### config.mk
export PLATFORM = ihp-sg13g2
export DESIGN_NAME = spi_burst_ctrl_flat
export DESIGN_NICKNAME = d
export VERILOG_FILES = /design/src/rtl/spi_burst_ctrl_if.sv /design/src/rtl/spi_burst_ctrl.sv /design/src/flat_wrapper.sv
export SDC_FILE = /design/constraint.sdc
export NUM_CORES = 1
export LEC_CHECK = 0
export ABC_CLOCK_PERIOD_IN_PS = 2200
export BUFFER_PORTS_ARGS = -buffer_cell sg13g2_buf_4
export CORE_UTILIZATION = 58
export CTS_CLUSTER_SIZE = 6
export DETAILED_ROUTE_END_ITERATION = 10
export PLACE_DENSITY = 0.86
export SYNTH_ARGS = -nofsm -noshare
export SYNTH_HDL_FRONTEND = slang
export SYNTH_SLANG_ARGS = --single-unit
### constraint.sdc
create_clock -name clk -period 2.2 [get_ports clk]
set_input_delay 0.22 -clock clk [delete_from_list [all_inputs] [get_ports clk]]
set_output_delay 0.22 -clock clk [all_outputs]
set_load 0.05 [all_outputs]
### src/rtl/spi_burst_ctrl_if.sv
// -----------------------------------------------------------------------------
// spi_burst_ctrl_if
//
// Bundles every non-clock, non-reset signal of spi_burst_ctrl: the burst
// command, the TX valid/ready stream, the RX strobe, the status flags and the
// link to the single-byte SPI master.
//
// Modports:
//   master : the side that issues commands, sources TX bytes and hosts the SPI
//            master (register/DMA logic plus the master, or a testbench)
//   slave  : spi_burst_ctrl itself
//
// Parameter:
//   CNT_W  : width of byte_count; must equal $clog2(MAX_BYTES+1) of the
//            attached controller.
// -----------------------------------------------------------------------------
interface spi_burst_ctrl_if #(
    parameter int CNT_W = 5
);
    // Burst command
    logic             start;
    logic [CNT_W-1:0] byte_count;
    logic             abort;

    // TX byte stream into the controller
    logic [7:0]       tx_data;
    logic             tx_valid;
    logic             tx_ready;

    // RX byte strobe out of the controller
    logic [7:0]       rx_data;
    logic             rx_valid;

    // Status
    logic             busy;
    logic             done;
    logic             error;

    // Link to the single-byte SPI master
    logic             m_spi_en;
    logic [7:0]       m_spi_mosi_data;
    logic [7:0]       m_spi_miso_data;
    logic             m_payload_done;

    modport master (
        output start, byte_count, abort,
        output tx_data, tx_valid,
        input  tx_ready,
        input  rx_data, rx_valid,
        input  busy, done, error,
        input  m_spi_en, m_spi_mosi_data,
        output m_spi_miso_data, m_payload_done
    );

    modport slave (
        input  start, byte_count, abort,
        input  tx_data, tx_valid,
        output tx_ready,
        output rx_data, rx_valid,
        output busy, done, error,
        output m_spi_en, m_spi_mosi_data,
        input  m_spi_miso_data, m_payload_done
    );
endinterface

### src/rtl/spi_burst_ctrl.sv
// -----------------------------------------------------------------------------
// spi_burst_ctrl
//
// Runs multi-byte bursts on a single-byte SPI master. A burst command carries
// a byte count (clamped to MAX_BYTES). For each byte the controller pulls one
// TX byte over a valid/ready stream, raises m_spi_en until the master reports
// m_payload_done, returns the received byte on a one-cycle rx_valid strobe and
// then holds m_spi_en low for GAP_CYCLES cycles before the next byte. A
// watchdog and the abort input guarantee every burst ends with a done pulse;
// error records whether the last burst ended by timeout or abort.
//
// Ports:
//   clk : system clock, rising edge
//   rst : synchronous active-high reset
//   bus : spi_burst_ctrl_if.slave (command, TX/RX streams, status, master link)
//
// All outputs are registered.
// -----------------------------------------------------------------------------
module spi_burst_ctrl #(
    parameter int MAX_BYTES      = 16,
    parameter int GAP_CYCLES     = 4,     // >= 1
    parameter int TIMEOUT_CYCLES = 4096   // >= 2
) (
    input logic            clk,
    input logic            rst,
    spi_burst_ctrl_if.slave bus
);
    localparam int CNT_W = $clog2(MAX_BYTES + 1);
    localparam int WD_W  = $clog2(TIMEOUT_CYCLES);
    localparam int GAP_W = (GAP_CYCLES > 1) ? $clog2(GAP_CYCLES) : 1;

    typedef enum logic [2:0] {
        S_IDLE,
        S_LOAD,
        S_XFER,
        S_GAP,
        S_FINISH
    } state_t;

    state_t            state_reg, state_next;
    logic [CNT_W-1:0]  remaining_reg;
    logic [WD_W-1:0]   wdog_reg;
    logic [GAP_W-1:0]  gap_reg;

    logic              tx_ready_reg;
    logic [7:0]        rx_data_reg;
    logic              rx_valid_reg;
    logic              busy_reg;
    logic              done_reg;
    logic              error_reg;
    logic              m_spi_en_reg;
    logic [7:0]        m_spi_mosi_reg;

    logic              tx_fire;
    logic              xfer_end;
    logic              wdog_expired;
    logic              gap_expired;
    logic              last_byte;
    logic              abortable;
    logic [CNT_W-1:0]  count_clamped;

    // tx_ready is high throughout LOAD, so the handshake is tx_valid in LOAD.
    // Abort wins over a same-cycle handshake: the byte is not sent.
    assign tx_fire      = (state_reg == S_LOAD) && bus.tx_valid && tx_ready_reg && !bus.abort;
    // A completed byte is delivered even when abort arrives in the same cycle.
    assign xfer_end     = (state_reg == S_XFER) && bus.m_payload_done;
    assign wdog_expired = (wdog_reg == WD_W'(TIMEOUT_CYCLES - 1));
    assign gap_expired  = (gap_reg == GAP_W'(GAP_CYCLES - 1));
    assign last_byte    = (remaining_reg <= CNT_W'(1));
    assign abortable    = (state_reg == S_LOAD) || (state_reg == S_XFER) || (state_reg == S_GAP);
    assign count_clamped = (bus.byte_count > CNT_W'(MAX_BYTES)) ? CNT_W'(MAX_BYTES) : bus.byte_count;

    always_ff @(posedge clk) begin
        if (rst) begin
            state_reg <= S_IDLE;
        end else begin
            state_reg <= state_next;
        end
    end

    always_comb begin
        state_next = state_reg;
        case (state_reg)
            S_IDLE: begin
                if (bus.start) begin
                    state_next = (bus.byte_count == '0) ? S_FINISH : S_LOAD;
                end
            end
            S_LOAD: begin
                if (bus.abort) begin
                    state_next = S_FINISH;
                end else if (tx_fire) begin
                    state_next = S_XFER;
                end
            end
            S_XFER: begin
                if (bus.m_payload_done) begin
                    state_next = (bus.abort || last_byte) ? S_FINISH : S_GAP;
                end else if (bus.abort || wdog_expired) begin
                    state_next = S_FINISH;
                end
            end
            S_GAP: begin
                if (bus.abort) begin
                    state_next = S_FINISH;
                end else if (gap_expired) begin
                    state_next = S_LOAD;
                end
            end
            S_FINISH: state_next = S_IDLE;
            default:  state_next = S_IDLE;
        endcase
    end

    // Outputs are decoded from the next state so they line up with the state
    // they describe: done and the last rx_valid both appear in FINISH.
    always_ff @(posedge clk) begin
        if (rst) begin
            remaining_reg  <= '0;
            wdog_reg       <= '0;
            gap_reg        <= '0;
            tx_ready_reg   <= 1'b0;
            rx_data_reg    <= '0;
            rx_valid_reg   <= 1'b0;
            busy_reg       <= 1'b0;
            done_reg       <= 1'b0;
            error_reg      <= 1'b0;
            m_spi_en_reg   <= 1'b0;
            m_spi_mosi_reg <= '0;
        end else begin
            tx_ready_reg <= (state_next == S_LOAD);
            busy_reg     <= (state_next != S_IDLE);
            done_reg     <= (state_next == S_FINISH);
            m_spi_en_reg <= (state_next == S_XFER);
            rx_valid_reg <= xfer_end;

            if (xfer_end) begin
                rx_data_reg <= bus.m_spi_miso_data;
            end
            if (tx_fire) begin
                m_spi_mosi_reg <= bus.tx_data;
            end

            if ((state_reg == S_IDLE) && bus.start) begin
                remaining_reg <= count_clamped;
            end else if (xfer_end && (remaining_reg != '0)) begin
                remaining_reg <= remaining_reg - 1'b1;
            end

            // Both counters sit at zero outside their state, so entering XFER
            // or GAP always starts a fresh count.
            if (state_reg == S_XFER) begin
                wdog_reg <= wdog_reg + 1'b1;
            end else begin
                wdog_reg <= '0;
            end
            if (state_reg == S_GAP) begin
                gap_reg <= gap_reg + 1'b1;
            end else begin
                gap_reg <= '0;
            end

            if ((state_reg == S_IDLE) && bus.start) begin
                error_reg <= 1'b0;
            end else if ((abortable && bus.abort) ||
                         ((state_reg == S_XFER) && !bus.m_payload_done && wdog_expired)) begin
                error_reg <= 1'b1;
            end
        end
    end

    assign bus.tx_ready        = tx_ready_reg;
    assign bus.rx_data         = rx_data_reg;
    assign bus.rx_valid        = rx_valid_reg;
    assign bus.busy            = busy_reg;
    assign bus.done            = done_reg;
    assign bus.error           = error_reg;
    assign bus.m_spi_en        = m_spi_en_reg;
    assign bus.m_spi_mosi_data = m_spi_mosi_reg;
endmodule
### src/flat_wrapper.sv
// flat-port wrapper written by rule: the top's interface ports become plain ports
module spi_burst_ctrl_flat 
#(
    parameter int MAX_BYTES      = 16,
    parameter int GAP_CYCLES     = 4,            
    parameter int TIMEOUT_CYCLES = 4096          
)
  (clk, rst, bus_start, bus_byte_count, bus_abort, bus_tx_data, bus_tx_valid, bus_tx_ready, bus_rx_data, bus_rx_valid, bus_busy, bus_done, bus_error, bus_m_spi_en, bus_m_spi_mosi_data, bus_m_spi_miso_data, bus_m_payload_done);
  spi_burst_ctrl_if bus_i ();
  input logic clk;
  input logic rst;
  input wire logic [$bits(bus_i.start)-1:0] bus_start;
  input wire logic [$bits(bus_i.byte_count)-1:0] bus_byte_count;
  input wire logic [$bits(bus_i.abort)-1:0] bus_abort;
  input wire logic [$bits(bus_i.tx_data)-1:0] bus_tx_data;
  input wire logic [$bits(bus_i.tx_valid)-1:0] bus_tx_valid;
  output wire logic [$bits(bus_i.tx_ready)-1:0] bus_tx_ready;
  output wire logic [$bits(bus_i.rx_data)-1:0] bus_rx_data;
  output wire logic [$bits(bus_i.rx_valid)-1:0] bus_rx_valid;
  output wire logic [$bits(bus_i.busy)-1:0] bus_busy;
  output wire logic [$bits(bus_i.done)-1:0] bus_done;
  output wire logic [$bits(bus_i.error)-1:0] bus_error;
  output wire logic [$bits(bus_i.m_spi_en)-1:0] bus_m_spi_en;
  output wire logic [$bits(bus_i.m_spi_mosi_data)-1:0] bus_m_spi_mosi_data;
  input wire logic [$bits(bus_i.m_spi_miso_data)-1:0] bus_m_spi_miso_data;
  input wire logic [$bits(bus_i.m_payload_done)-1:0] bus_m_payload_done;
  assign bus_i.start = bus_start;
  assign bus_i.byte_count = bus_byte_count;
  assign bus_i.abort = bus_abort;
  assign bus_i.tx_data = bus_tx_data;
  assign bus_i.tx_valid = bus_tx_valid;
  assign bus_tx_ready = bus_i.tx_ready;
  assign bus_rx_data = bus_i.rx_data;
  assign bus_rx_valid = bus_i.rx_valid;
  assign bus_busy = bus_i.busy;
  assign bus_done = bus_i.done;
  assign bus_error = bus_i.error;
  assign bus_m_spi_en = bus_i.m_spi_en;
  assign bus_m_spi_mosi_data = bus_i.m_spi_mosi_data;
  assign bus_i.m_spi_miso_data = bus_m_spi_miso_data;
  assign bus_i.m_payload_done = bus_m_payload_done;
  spi_burst_ctrl #(.MAX_BYTES(MAX_BYTES), .GAP_CYCLES(GAP_CYCLES), .TIMEOUT_CYCLES(TIMEOUT_CYCLES)) u_core (.clk(clk), .rst(rst), .bus(bus_i));
endmodule
; After elaboration in Yosys (flattened, before gate mapping)
; Index checks and enable logic that the tools add are counted.
[op_classes]
add_sub_neg = 3
n_lt_le_gt_ge = 2
n_eq_ne = 8
mux = 13
n_bitwise = 2
reduce_logical = 24
[ops]
columns = op, n
row1 = 3-bit two-way mux, 9
row2 = 5-bit two-way mux, 3
row3 = "12-bit by 1-bit adder with 12-bit output, second input constant", 1
row4 = "12-bit == test, second input constant", 1
row5 = 3-bit one-hot mux with 4 select lines, 1
row6 = "3-bit by 2-bit == test with 1-bit output, second input constant", 3
row7 = 1-bit logical AND, 9
row8 = "3-bit by 1-bit == test with 1-bit output, second input constant", 2
row9 = 2-bit OR reduction, 3
row10 = "5-bit greater-than comparator, second input constant", 1
row11 = "5-bit by 1-bit <= comparator with 1-bit output, second input constant", 1
row12 = 5-bit zero test, 1
row13 = 1-bit logical OR, 5
row14 = 5-bit nonzero test, 1
row15 = "5-bit by 1-bit subtractor with 5-bit output, second input constant", 1
row16 = "3-bit == test, second input constant", 1
row17 = 3-bit zero test, 1
row18 = 3-bit nonzero test, 1
row19 = "2-bit by 1-bit adder with 2-bit output, second input constant", 1
row20 = "2-bit == test, second input constant", 1
row21 = 1-bit zero test, 2
row22 = 1-bit NOT, 2
row23 = 2-bit nonzero test, 1
[totals]
reg_bits = 44
in_bits = 27
wordCells = 64

; Depth between registers and ports, before layout
; Gate-level depths: netlist of run 1.
[depth]
word_depth = 8
depth_mapped = 6
depth_no_buf = 5

; Worst setup path before layout of run 1
; No wires, ideal clock.
[synth_path]
kind = register to register
startpoint = register u_core.state_reg[2]
endpoint = register u_core.remaining_reg[3]
setup_time_ns = 0.118
arrival_ns = 1.058
setup_slack_ns = 1.024
stages_incl_launch_ff = 6
n_path_buf = 0
period_less_slack_ns = 1.176
path_cell_list = dfrbpq_1 > nand2b_2 > nor4_1 > mux2_1 > o21ai_1 > inv_1
[synth_between]
elab_chain_cells = 4
elab_cells_between_ends = 7
classes_between = eq/ne: 1 / mux: 1 / reduce/logical: 5
[synth_rtl]
columns = element, line_no
row1 = start: declaration, spi_burst_ctrl.sv:40  ; state_t state_reg, state_next;
row2 = start signal: assignment, spi_burst_ctrl.sv:77  ; state_reg <= state_next;
row3 = 3-bit by 2-bit == test with 1-bit output, spi_burst_ctrl.sv:66  ; assign xfer_end = (state_reg == S_XFER) && bus.m_payload_done;
row4 = 1-bit logical AND, spi_burst_ctrl.sv:66
row5 = 1-bit logical AND, spi_burst_ctrl.sv:146  ; end else if (xfer_end && (remaining_reg != '0)) begin
row6 = 2-bit nonzero test (no line), -
row7 = end signal: assignment, spi_burst_ctrl.sv:145  ; remaining_reg <= count_clamped;
row8 = end signal: assignment, spi_burst_ctrl.sv:147  ; remaining_reg <= remaining_reg - 1'b1;
row9 = end: declaration, spi_burst_ctrl.sv:41  ; logic [CNT_W-1:0] remaining_reg;
; Several ways; a longest one is shown, not always the timed one.
; A chain may end at the register's enable or synchronous reset.

; Worst setup path after layout of run 1
[layout_path]
startpoint = register u_core.state_reg[0]
endpoint = register u_core.m_spi_mosi_reg[1], in the netlist u_core.bus.m_spi_mosi_data[1]
[layout_between]
elab_chain_cells = 4
[layout_rtl]
columns = element, line_no
row1 = 3-bit by 1-bit == test with 1-bit output, spi_burst_ctrl.sv:64  ; assign tx_fire = (state_reg == S_LOAD) && bus.tx_valid && tx_ready_reg && !bus.abort;
row2 = 1-bit logical AND (3 in a row), spi_burst_ctrl.sv:64
row3 = end signal: assignment, spi_burst_ctrl.sv:141  ; m_spi_mosi_reg <= bus.tx_data;
row4 = end: declaration, spi_burst_ctrl.sv:52  ; logic [7:0] m_spi_mosi_reg;
; Every way passes these cells.

==> results of run 1 <==
power groups by stage:
stage / clock network (mW) / logic, mW / registers [mW]
finish: 0.331 / 0.105 / 1.08
detailed placement: 0 / 0.102 / 1.10
CTS: 0.341 / 0.103 / 1.08
floorplan: 0 / 0.0466 / 1.10
global placement: 0 / 0.101 / 1.09
global route: 0.368 / 0.115 / 1.08
per-layer routing:
layer	routed length, um	up-vias	track usage	part of all wire
Metal1	-	941	-	-
Metal2	3560	756	0.204	0.51
Metal3	2930	64	0.113	0.42
Metal4	440	0	0.00220	0.063
Metal5	0	-	0	0
placed cells by master, fill, tap and decap left out:
cell,synthesis,final
buf_4,0,57
dfrbpq_1,43,43
tiehi,1,43
nand2_1,30,30
a21oi_1,25,25
nor2_1,23,23
nand2b_1,19,19
buf_1,7,10
inv_1,4,9
xor2_1,8,8
or2_1,6,6
nand3_1,6,6
and2_1,5,5
nor4_1,5,5
o21ai_1,5,5
nor3_1,5,5
xnor2_1,4,4
nand4_1,3,3
nor2b_1,3,3
a221oi_1,2,2
or3_1,2,2
nand3b_1,2,2
nand2b_2,1,1
and4_2,1,1
and4_1,1,1
and2_2,1,1
and3_1,1,1
mux2_1,1,1
or4_1,1,1
nor3_2,1,1
a22oi_1,1,1
a21o_1,1,1
worst paths after layout:
path	from	endpoint	slack, ps	cells after the start
worst min register to register	u_core.gap_reg[0]$_SDFF_PP0_	u_core.gap_reg[0]$_SDFF_PP0_	280	1
worst max-delay path	u_core.state_reg[0]$_SDFF_PP0_	u_core.bus.m_spi_mosi_data[1]$_SDFFE_PP0P_	870	7
worst min-delay path	bus_m_payload_done	u_core.bus.rx_valid$_SDFF_PP0_	160	2
worst max register to register	u_core.state_reg[0]$_SDFF_PP0_	u_core.bus.m_spi_mosi_data[1]$_SDFFE_PP0P_	870	7
final cells by class:
class                   count  area [um^2]  area share
clock inverters             5         27.2     0.00555
inverters                   4         21.8     0.00444
repair buffers             58          769       0.157
flip-flops and latches     43         2110       0.429
tie cells                  43          312      0.0636
multi-input cells         163         1540       0.314
clock buffers               9          131      0.0266
cell families (layout without fill, tap and decap cells):
group / after synthesis / after routing
DFF: 43 / 43
AOI/OAI and AO/OA: 34 / 34
muxes: 1 / 1
xor gates and xnor gates: 12 / 12
buffers and inverters: 11 / 76
other: 1 / 43
and+or+nand+nor: 116 / 116
==> flow_metrics.env, run 1 <==
export IMPL_status="finished, final reports clean"
export IMPL_grt_usage=0.0771
export IMPL_cts_sinks=43
export IMPL_layout_drive_gt1_share=0.188
export IMPL_design_area_um2=4910
export IMPL_antenna_cells=0
export IMPL_synthCells=218
export IMPL_layout_nets=349
export IMPL_largest_reg_flops=12
export IMPL_n_tap_cell=0
export IMPL_ys_top_cells_by_area="dfrbpq_1, a21oi_1, nand2_1, nand2b_1, nor2_1"
export IMPL_fin_crit_sh=0.605
export IMPL_worstHoldPathType="in2reg"
export IMPL_swShare=0.157
export IMPL_hold_viol=0
export IMPL_setup_tns_ps=0
export IMPL_p_per_area_nw_per_um2=309
export IMPL_crit_buf_inv=3
export IMPL_drcViolationCount=0
export IMPL_numCtsBuffers=9
export IMPL_coreArea_um2=6020
export IMPL_synth_common_cells="dfrbpq_1, nand2_1, a21oi_1, nor2_1, nand2b_1"
export IMPL_ys_warnings_count=1
export IMPL_relSlewSlack=0.862
export IMPL_syn_cell_area_um2=3720
export IMPL_drt_initial_drc_count=128
export IMPL_ir_worst_vdd_v=0.00231
export IMPL_crit_slowest_cell="dfrbpq_1"
export IMPL_grt_ovfl_total=0
export IMPL_clockPowerShare=0.218
export IMPL_die_x_um=115
export IMPL_ys_ff_latch=43
export IMPL_endpoint_kind="register"
export IMPL_postCtsSetupBuffers=0
export IMPL_worst_path_most_repeated_cell="buf_1"
export IMPL_cts_root_buffer="buf_4"
export IMPL_required_ps=2290
export IMPL_synth_compound_area_frac=0.0872
export IMPL_wirelength_um=6930
export IMPL_synthXorXnorAreaFrac=0.0468
export IMPL_fmax_ghz=0.751
export IMPL_holdWs_ps=156
export IMPL_synthSimpleGateAreaFrac=0.274
export IMPL_crit_arrival_ps=1430
export IMPL_antenna_found_initial=0
export IMPL_hpwlAfterDp_um=5290
export IMPL_rows=20
export IMPL_power_frac_seq=0.713
export IMPL_tritoncts="built"
export IMPL_grt_pass1_wl_um=11000
export IMPL_die_height_um=115
export IMPL_synth_comb_area_leader="simple AND/OR/NAND/NOR gates"
export IMPL_tightest_slew_ps=347
export IMPL_area_growth_pct=31.7
export IMPL_rsz0062_at_grt="false"
export IMPL_utilization=0.814
export IMPL_holdBufCountCts=0
export IMPL_nFillCells=264
export IMPL_grt_max_degree=9
export IMPL_placed_cells=311
export IMPL_start_kind="register"
export IMPL_fin_worst_skew_ps=5.26
export IMPL_ys_seq_area_frac=0.566
export IMPL_postSynthAreaPerCell_um2=17.1
export IMPL_path_class="reg2reg"
export IMPL_yosysUniqueCellTypes=31
export IMPL_p_total_mw=1.52
export IMPL_p_switching_mw=0.237
export IMPL_via_per_inst=5.42
export IMPL_ant_nets=0
export IMPL_p_leak_nw=96.4
export IMPL_path_delay_family="buffers and inverters"
export IMPL_post_synth_top_count_cell="dfrbpq_1"
export IMPL_slew_viol_final=0
export IMPL_place_gp_congestion=0.523
export IMPL_htree_levels=3
export IMPL_cp_max_fo=8
export IMPL_power_internal_mw=1.28
export IMPL_vias=1761
export IMPL_fin_crit_ps=1330
export IMPL_synth_top_cell_by_area="dfrbpq_1"
export IMPL_setup_violations=0
export IMPL_drt_wirelength_per_cell_um=21.3
export IMPL_die_area_um2=13300
export IMPL_clockBufferDepth=2
export IMPL_clk_transition_reported_paths_ps=50
export IMPL_dr_pass1_iters=4
export IMPL_first_global_vias=1796
export IMPL_dpl_cell_area_um2=4750
export IMPL_layout_setup_ws_ps=869
export IMPL_io_pins=49
export IMPL_dpl_worst_slack_ps=944
export IMPL_drv_fanout=0
export IMPL_synth_main_ff_cell="dfrbpq_1"
export IMPL_crit_chain="buf_1 -> nand2b_1 -> nor3_2 -> buf_1 -> buf_1 -> nand2_1 -> a21oi_1"
export IMPL_io_buffer_count=48
export IMPL_initial_core_util=0.618
export IMPL_clk_latency_ps=220
export IMPL_synth_mux_area_frac=0.00487
export IMPL_final_cells=325
export IMPL_cp_slowest_stage_delay_ps=210
export IMPL_cts_resized=0
export IMPL_synth_top_area_frac=0.566
export IMPL_p_comb_frac=0.069
export IMPL_drv_cap=0
(Power assumes the default switching activity.)
==> run 2, diff against run 1 <==
ABC_CLOCK_PERIOD_IN_PS = 1090   (was 2200)
CORE_UTILIZATION = 49   (was 58)
PLACE_DENSITY = 0.78   (was 0.86)
clock period = 1.09 ns   (was 2.2 ns; I/O delays follow)
==> run 2 against run 1 <==
Non-clock buffer count rose by 9. Core utilization fell by 12 points. Power rose by 100%. First-iteration DRC count fell by 56%. Sequential share of layout area fell by 0.95 points. Largest cell class unchanged.
==> flow_metrics.env, run 2 (synthesized netlist as in run 1, its figures left out) <==
export IMPL_final_common_cell="buf_4"
export IMPL_clk_latency_ps=230
export IMPL_htree_levels=3
export IMPL_cp_slowest_stage_delay_ps=220
export IMPL_layout_nets=358
export IMPL_top_layer_used="Metal4"
export IMPL_dpl_cell_area_um2=4850
export IMPL_setup_violations=0
export IMPL_relSlewSlack=0.924
export IMPL_rows=22
export IMPL_largest_reg_flops=12
export IMPL_min_to="u_core.bus.busy$_SDFF_PP0_"
export IMPL_reg2reg_slack_ps=40
export IMPL_ir_worst_vdd_v=0.00463
export IMPL_clk_transition_reported_paths_ps=50
export IMPL_grt_max_degree=9
export IMPL_layout_common_cells="buf_4, tiehi, dfrbpq_1"
export IMPL_tightest_slew_ps=189
export IMPL_drcViolationCount=0
export IMPL_dr_pass1_iters=4
export IMPL_antenna_found_initial=0
export IMPL_place_gp_congestion=0.509
export IMPL_io_pins=49
export IMPL_design_area_um2=5050
export IMPL_crit_chain="nand2b_2 -> nor4_2 -> or3_1 -> a21oi_1 -> nor3_1"
export IMPL_required_ps=1180
export IMPL_n_tap_cell=0
export IMPL_nFillCells=354
export IMPL_drv_fanout=0
export IMPL_wl_metal4_um=177
export IMPL_coreArea_um2=7220
export IMPL_ant_nets=0
export IMPL_fmax_ghz=0.951
export IMPL_p_leak_nw=164
export IMPL_p_total_mw=3.09
export IMPL_reg2reg_from="u_core.state_reg[2]$_SDFF_PP0_"
export IMPL_wirelength_um=6800
export IMPL_crit_slowest_cell="dfrbpq_2"
export IMPL_grt_ovfl_total=0
export IMPL_utilization=0.699
export IMPL_setup_tns_ps=0
export IMPL_drv_cap=0
export IMPL_endpoint_kind="register"
export IMPL_hold_path_cell_count=2
export IMPL_first_global_vias=1805
export IMPL_grt_pass1_wl_um=10500
export IMPL_slew_viol_final=0
export IMPL_numCtsBuffers=9
export IMPL_drt_initial_drc_count=56
export IMPL_crit_arrival_ps=1140
export IMPL_p_per_area_nw_per_um2=611
export IMPL_holdBufCountCts=0
export IMPL_path_class="reg2reg"
export IMPL_hold_viol=0
export IMPL_min_from="rst"
export IMPL_fin_crit_sh=0.965
export IMPL_status="finished, final reports clean"
export IMPL_tritoncts="built"
export IMPL_antenna_cells=0
export IMPL_die_x_um=122
export IMPL_dpl_worst_slack_ps=36.8
export IMPL_drt_wirelength_per_cell_um=20.4
export IMPL_die_area_um2=14900
export IMPL_wl_metal2_um=3680
export IMPL_initial_core_util=0.516
export IMPL_cts_root_buffer="buf_4"
export IMPL_r2r_end="u_core.bus.m_spi_en$_SDFF_PP0_"
export IMPL_reg2regPathDepth=5
export IMPL_vias=1765
export IMPL_cts_sinks=43
export IMPL_fin_worst_skew_ps=5.30
export IMPL_layout_setup_ws_ps=38.4
export IMPL_fin_crit_ps=1050
export IMPL_hpwlAfterDp_um=5320
export IMPL_io_buffer_count=48
export IMPL_layout_drive_gt1_share=0.237
export IMPL_die_height_um=122
export IMPL_route_metal3_wl_um=2940
export IMPL_start_kind="register"
export IMPL_worstHoldPathType="in2reg"
export IMPL_grt_usage=0.0647
export IMPL_via_per_inst=5.28
export IMPL_clockBufferDepth=2
export IMPL_area_growth_pct=35.6
export IMPL_cp_max_fo=6
[run 2: repair_timing]
item                                   4_1_cts  5_1_grt
setup endpoints to repair                    0       13
endpoints found under the hold margin        0        0
gates resized for setup                      0       12
setup buffers                                0        1
[run 2: how the worst max path moves through the flow]
stage	start	to	slack [ps]	depth (start not counted)
2_1_floorplan	u_core.state_reg[2]$_SDFF_PP0_	u_core.remaining_reg[1]$_SDFFE_PP0P_	30	6
3_3_place_gp	u_core.state_reg[2]$_SDFF_PP0_	u_core.remaining_reg[3]$_SDFFE_PP0P_	70	5
3_5_place_dp	u_core.state_reg[2]$_SDFF_PP0_	u_core.bus.m_spi_en$_SDFF_PP0_	40	5
4_1_cts	u_core.state_reg[2]$_SDFF_PP0_	u_core.bus.m_spi_en$_SDFF_PP0_	7	5
5_1_grt	u_core.state_reg[1]$_SDFF_PP0_	u_core.bus.m_spi_mosi_data[4]$_SDFFE_PP0P_	-20	6
6_report	u_core.state_reg[2]$_SDFF_PP0_	u_core.bus.m_spi_en$_SDFF_PP0_	40	5
[run 2: metal layers]
layer	vias to the layer above	track usage
Metal3	41	0.102
Metal2	771	0.164
Metal1	953	-
Metal4	0	0
Metal5	-	0
[run 2: power by group]
| group | internal, mW | switching, mW | total (mW) |
|---|---|---|---|
| clock | 0.317 | 0.357 | 0.674 |
| combinational | 0.108 | 0.118 | 0.226 |
| sequential | 2.17 | 0.0199 | 2.19 |
| total | 2.59 | 0.495 | 3.09 |
[run 2: per-stage QoR]
stage	cells	hold WS [ps]
2_1_floorplan	260	196
3_3_place_gp	320	265
3_5_place_dp	320	269
4_1_cts	334	36.5
5_1_grt	334	22.6
6_report	334	38.4
[run 2: final cells by class]
type / instances / area, um^2 / area share
inverters: 4 / 21.8 / 0.00431
multi-input cells: 163 / 1580 / 0.313
tie cells: 43 / 312 / 0.0618
flip-flops and latches: 43 / 2120 / 0.420
clock buffers: 9 / 131 / 0.0259
repair buffers: 67 / 856 / 0.170
clock inverters: 5 / 27.2 / 0.00539
[run 2: critical path: cells and delay by family (launching register included)]
kind	cells	cell delay (ps)
compound gates	1	60
flops	1	220
simple gates	4	640
==> run 3, diff against run 2 <==
CELL_PAD_IN_SITES_DETAIL_PLACEMENT = 1   (was default)
CELL_PAD_IN_SITES_GLOBAL_PLACEMENT = 2   (was default)
CORE_ASPECT_RATIO = 0.5   (was default)
CORE_UTILIZATION = 32   (was 49)
PLACE_DENSITY = default   (was 0.78)
PLACE_DENSITY_LB_ADDON = 0.1   (was default)
REMOVE_ABC_BUFFERS = 1   (was default)
==> run 3 against run 2 <==
Worst setup slack improved by 5.4 ps. Worst hold slack improved by 56 ps. Core utilization down 21 points. Non-clock buffer count is 19 higher. Via count about the same.
==> flow_metrics.env, run 3 (synthesized netlist as in run 1, its figures left out) <==
export IMPL_io_pins=49
export IMPL_route_metal3_wl_um=3220
export IMPL_largest_reg_flops=12
export IMPL_reg2reg_from="u_core.state_reg[0]$_SDFF_PP0_"
export IMPL_reg2regPathDepth=6
export IMPL_utilization=0.491
export IMPL_holdWs_ps=93.9
export IMPL_coreArea_um2=10900
export IMPL_drt_wirelength_per_cell_um=21.7
export IMPL_relSlewSlack=0.931
export IMPL_design_area_um2=5370
export IMPL_dr_pass1_iters=4
export IMPL_antenna_cells=0
export IMPL_layout_common_cells="buf_4, tiehi, dfrbpq_1"
export IMPL_ir_worst_vdd_v=0.00323
export IMPL_nFillCells=758
export IMPL_wl_metal4_um=37
export IMPL_hold_viol=0
export IMPL_final_common_cell="buf_4"
export IMPL_n_tap_cell=0
export IMPL_ant_nets=0
export IMPL_min_from="rst"
export IMPL_final_cells=353
export IMPL_fmax_ghz=0.956
export IMPL_slew_viol_final=0
export IMPL_p_per_area_nw_per_um2=651
export IMPL_drt_initial_drc_count=80
export IMPL_placed_cells=328
export IMPL_grt_usage=0.0504
export IMPL_drcViolationCount=0
export IMPL_grt_max_degree=9
export IMPL_layout_nets=377
export IMPL_first_global_vias=1923
export IMPL_clockBufferDepth=2
export IMPL_clk_latency_ps=180
export IMPL_required_ps=1150
export IMPL_vias=1764
export IMPL_fin_worst_skew_ps=5.24
export IMPL_setup_violations=0
export IMPL_min_to="u_core.bus.rx_data[7]$_SDFFE_PP0P_"
export IMPL_p_total_mw=3.49
export IMPL_cts_sinks=43
export IMPL_worstHoldPathType="in2reg"
export IMPL_cts_root_buffer="buf_8"
export IMPL_wirelength_um=7670
export IMPL_status="finished, final reports clean"
export IMPL_drv_cap=0
export IMPL_area_growth_pct=44.0
export IMPL_grt_pass1_wl_um=11800
export IMPL_tritoncts="built"
export IMPL_layout_drive_gt1_share=0.235
export IMPL_tightest_slew_ps=173
export IMPL_place_gp_congestion=0.497
export IMPL_die_area_um2=20900
export IMPL_rows=19
export IMPL_clk_transition_reported_paths_ps=30
export IMPL_r2r_end="u_core.remaining_reg[1]$_SDFFE_PP0P_"
export IMPL_antenna_found_initial=0
export IMPL_crit_arrival_ps=1110
export IMPL_hold_path_cell_count=2
export IMPL_fin_crit_ps=1050
export IMPL_start_kind="register"
export IMPL_reg2reg_slack_ps=40
export IMPL_grt_ovfl_total=0
export IMPL_die_x_um=188
export IMPL_dpl_cell_area_um2=4910
export IMPL_numCtsBuffers=9
export IMPL_io_buffer_count=48
export IMPL_cp_max_fo=6
export IMPL_path_class="reg2reg"
export IMPL_fin_crit_sh=0.960
export IMPL_die_height_um=111
export IMPL_via_per_inst=5.00
export IMPL_wl_metal2_um=4400
export IMPL_rsz0062_at_grt="true"
export IMPL_hpwlAfterDp_um=5900
export IMPL_htree_levels=3
export IMPL_drv_fanout=0
export IMPL_initial_core_util=0.341
export IMPL_endpoint_kind="register"
export IMPL_p_leak_nw=347
==> run 3: routing by layer <==
layer | share of wire | global-route usage | vias up
Metal3 | 0.42 | 0.0832 | 7
Metal1 | - | - | 998
Metal4 | 0.0048 | 0.000884 | 2
Metal5 | 0.00078 | 0 | -
Metal2 | 0.57 | 0.123 | 757
==> run 3: final cells by class <==
cell class              count  area [um^2]  area share
tie cells                  43          312      0.0582
clock inverters             5         27.2     0.00507
flip-flops and latches     43         2120       0.394
clock buffers               9          212      0.0396
multi-input cells         163         1590       0.297
inverters                   4         21.8     0.00406
repair buffers             86         1080       0.202
==> run 3: worst max path at each step <==
stage / slack [ps] / cells after the start / to / start
after floorplan: -120 / 5 / u_core.bus.m_spi_en$_SDFF_PP0_ / u_core.state_reg[2]$_SDFF_PP0_
after global placement: -40 / 5 / u_core.state_reg[2]$_SDFF_PP0_ / u_core.wdog_reg[2]$_SDFF_PP0_
after detailed placement: -50 / 5 / u_core.state_reg[2]$_SDFF_PP0_ / u_core.wdog_reg[2]$_SDFF_PP0_
after CTS: 5 / 5 / u_core.remaining_reg[0]$_SDFFE_PP0P_ / u_core.state_reg[2]$_SDFF_PP0_
after global routing: -30 / 6 / u_core.bus.busy$_SDFF_PP0_ / u_core.state_reg[2]$_SDFF_PP0_
final: 40 / 6 / u_core.remaining_reg[1]$_SDFFE_PP0P_ / u_core.state_reg[0]$_SDFF_PP0_
==> run 3: worst max-delay path: stages, from the launching register on <==
cell and delay (ps):
dfrbpq_2 200, nand2b_2 140, buf_1 100, or2_1 160, or4_1 200, nand3_1 50, and2_1 80
==> run 3: stage by stage <==
stage          worst slack, ps  setup TNS (ps)
6_report                  43.8               0
5_1_grt                  -27.9           -73.0
4_1_cts                   4.90               0
3_5_place_dp             -46.6           -64.6
3_3_place_gp             -39.9           -39.9
2_1_floorplan             -115            -446
==> run 3: power by group <==
group / total, mW / internal [mW] / switching (mW)
clock: 1.05 / 0.620 / 0.427
sequential: 2.19 / 2.18 / 0.0179
combinational: 0.250 / 0.126 / 0.124
==> run 3: timing repair <==
action	CTS	global route
hold buffers	0	0
pin swaps	1	9
setup buffers	1	10
resized for setup	4	14
endpoints found under the setup margin	19	36
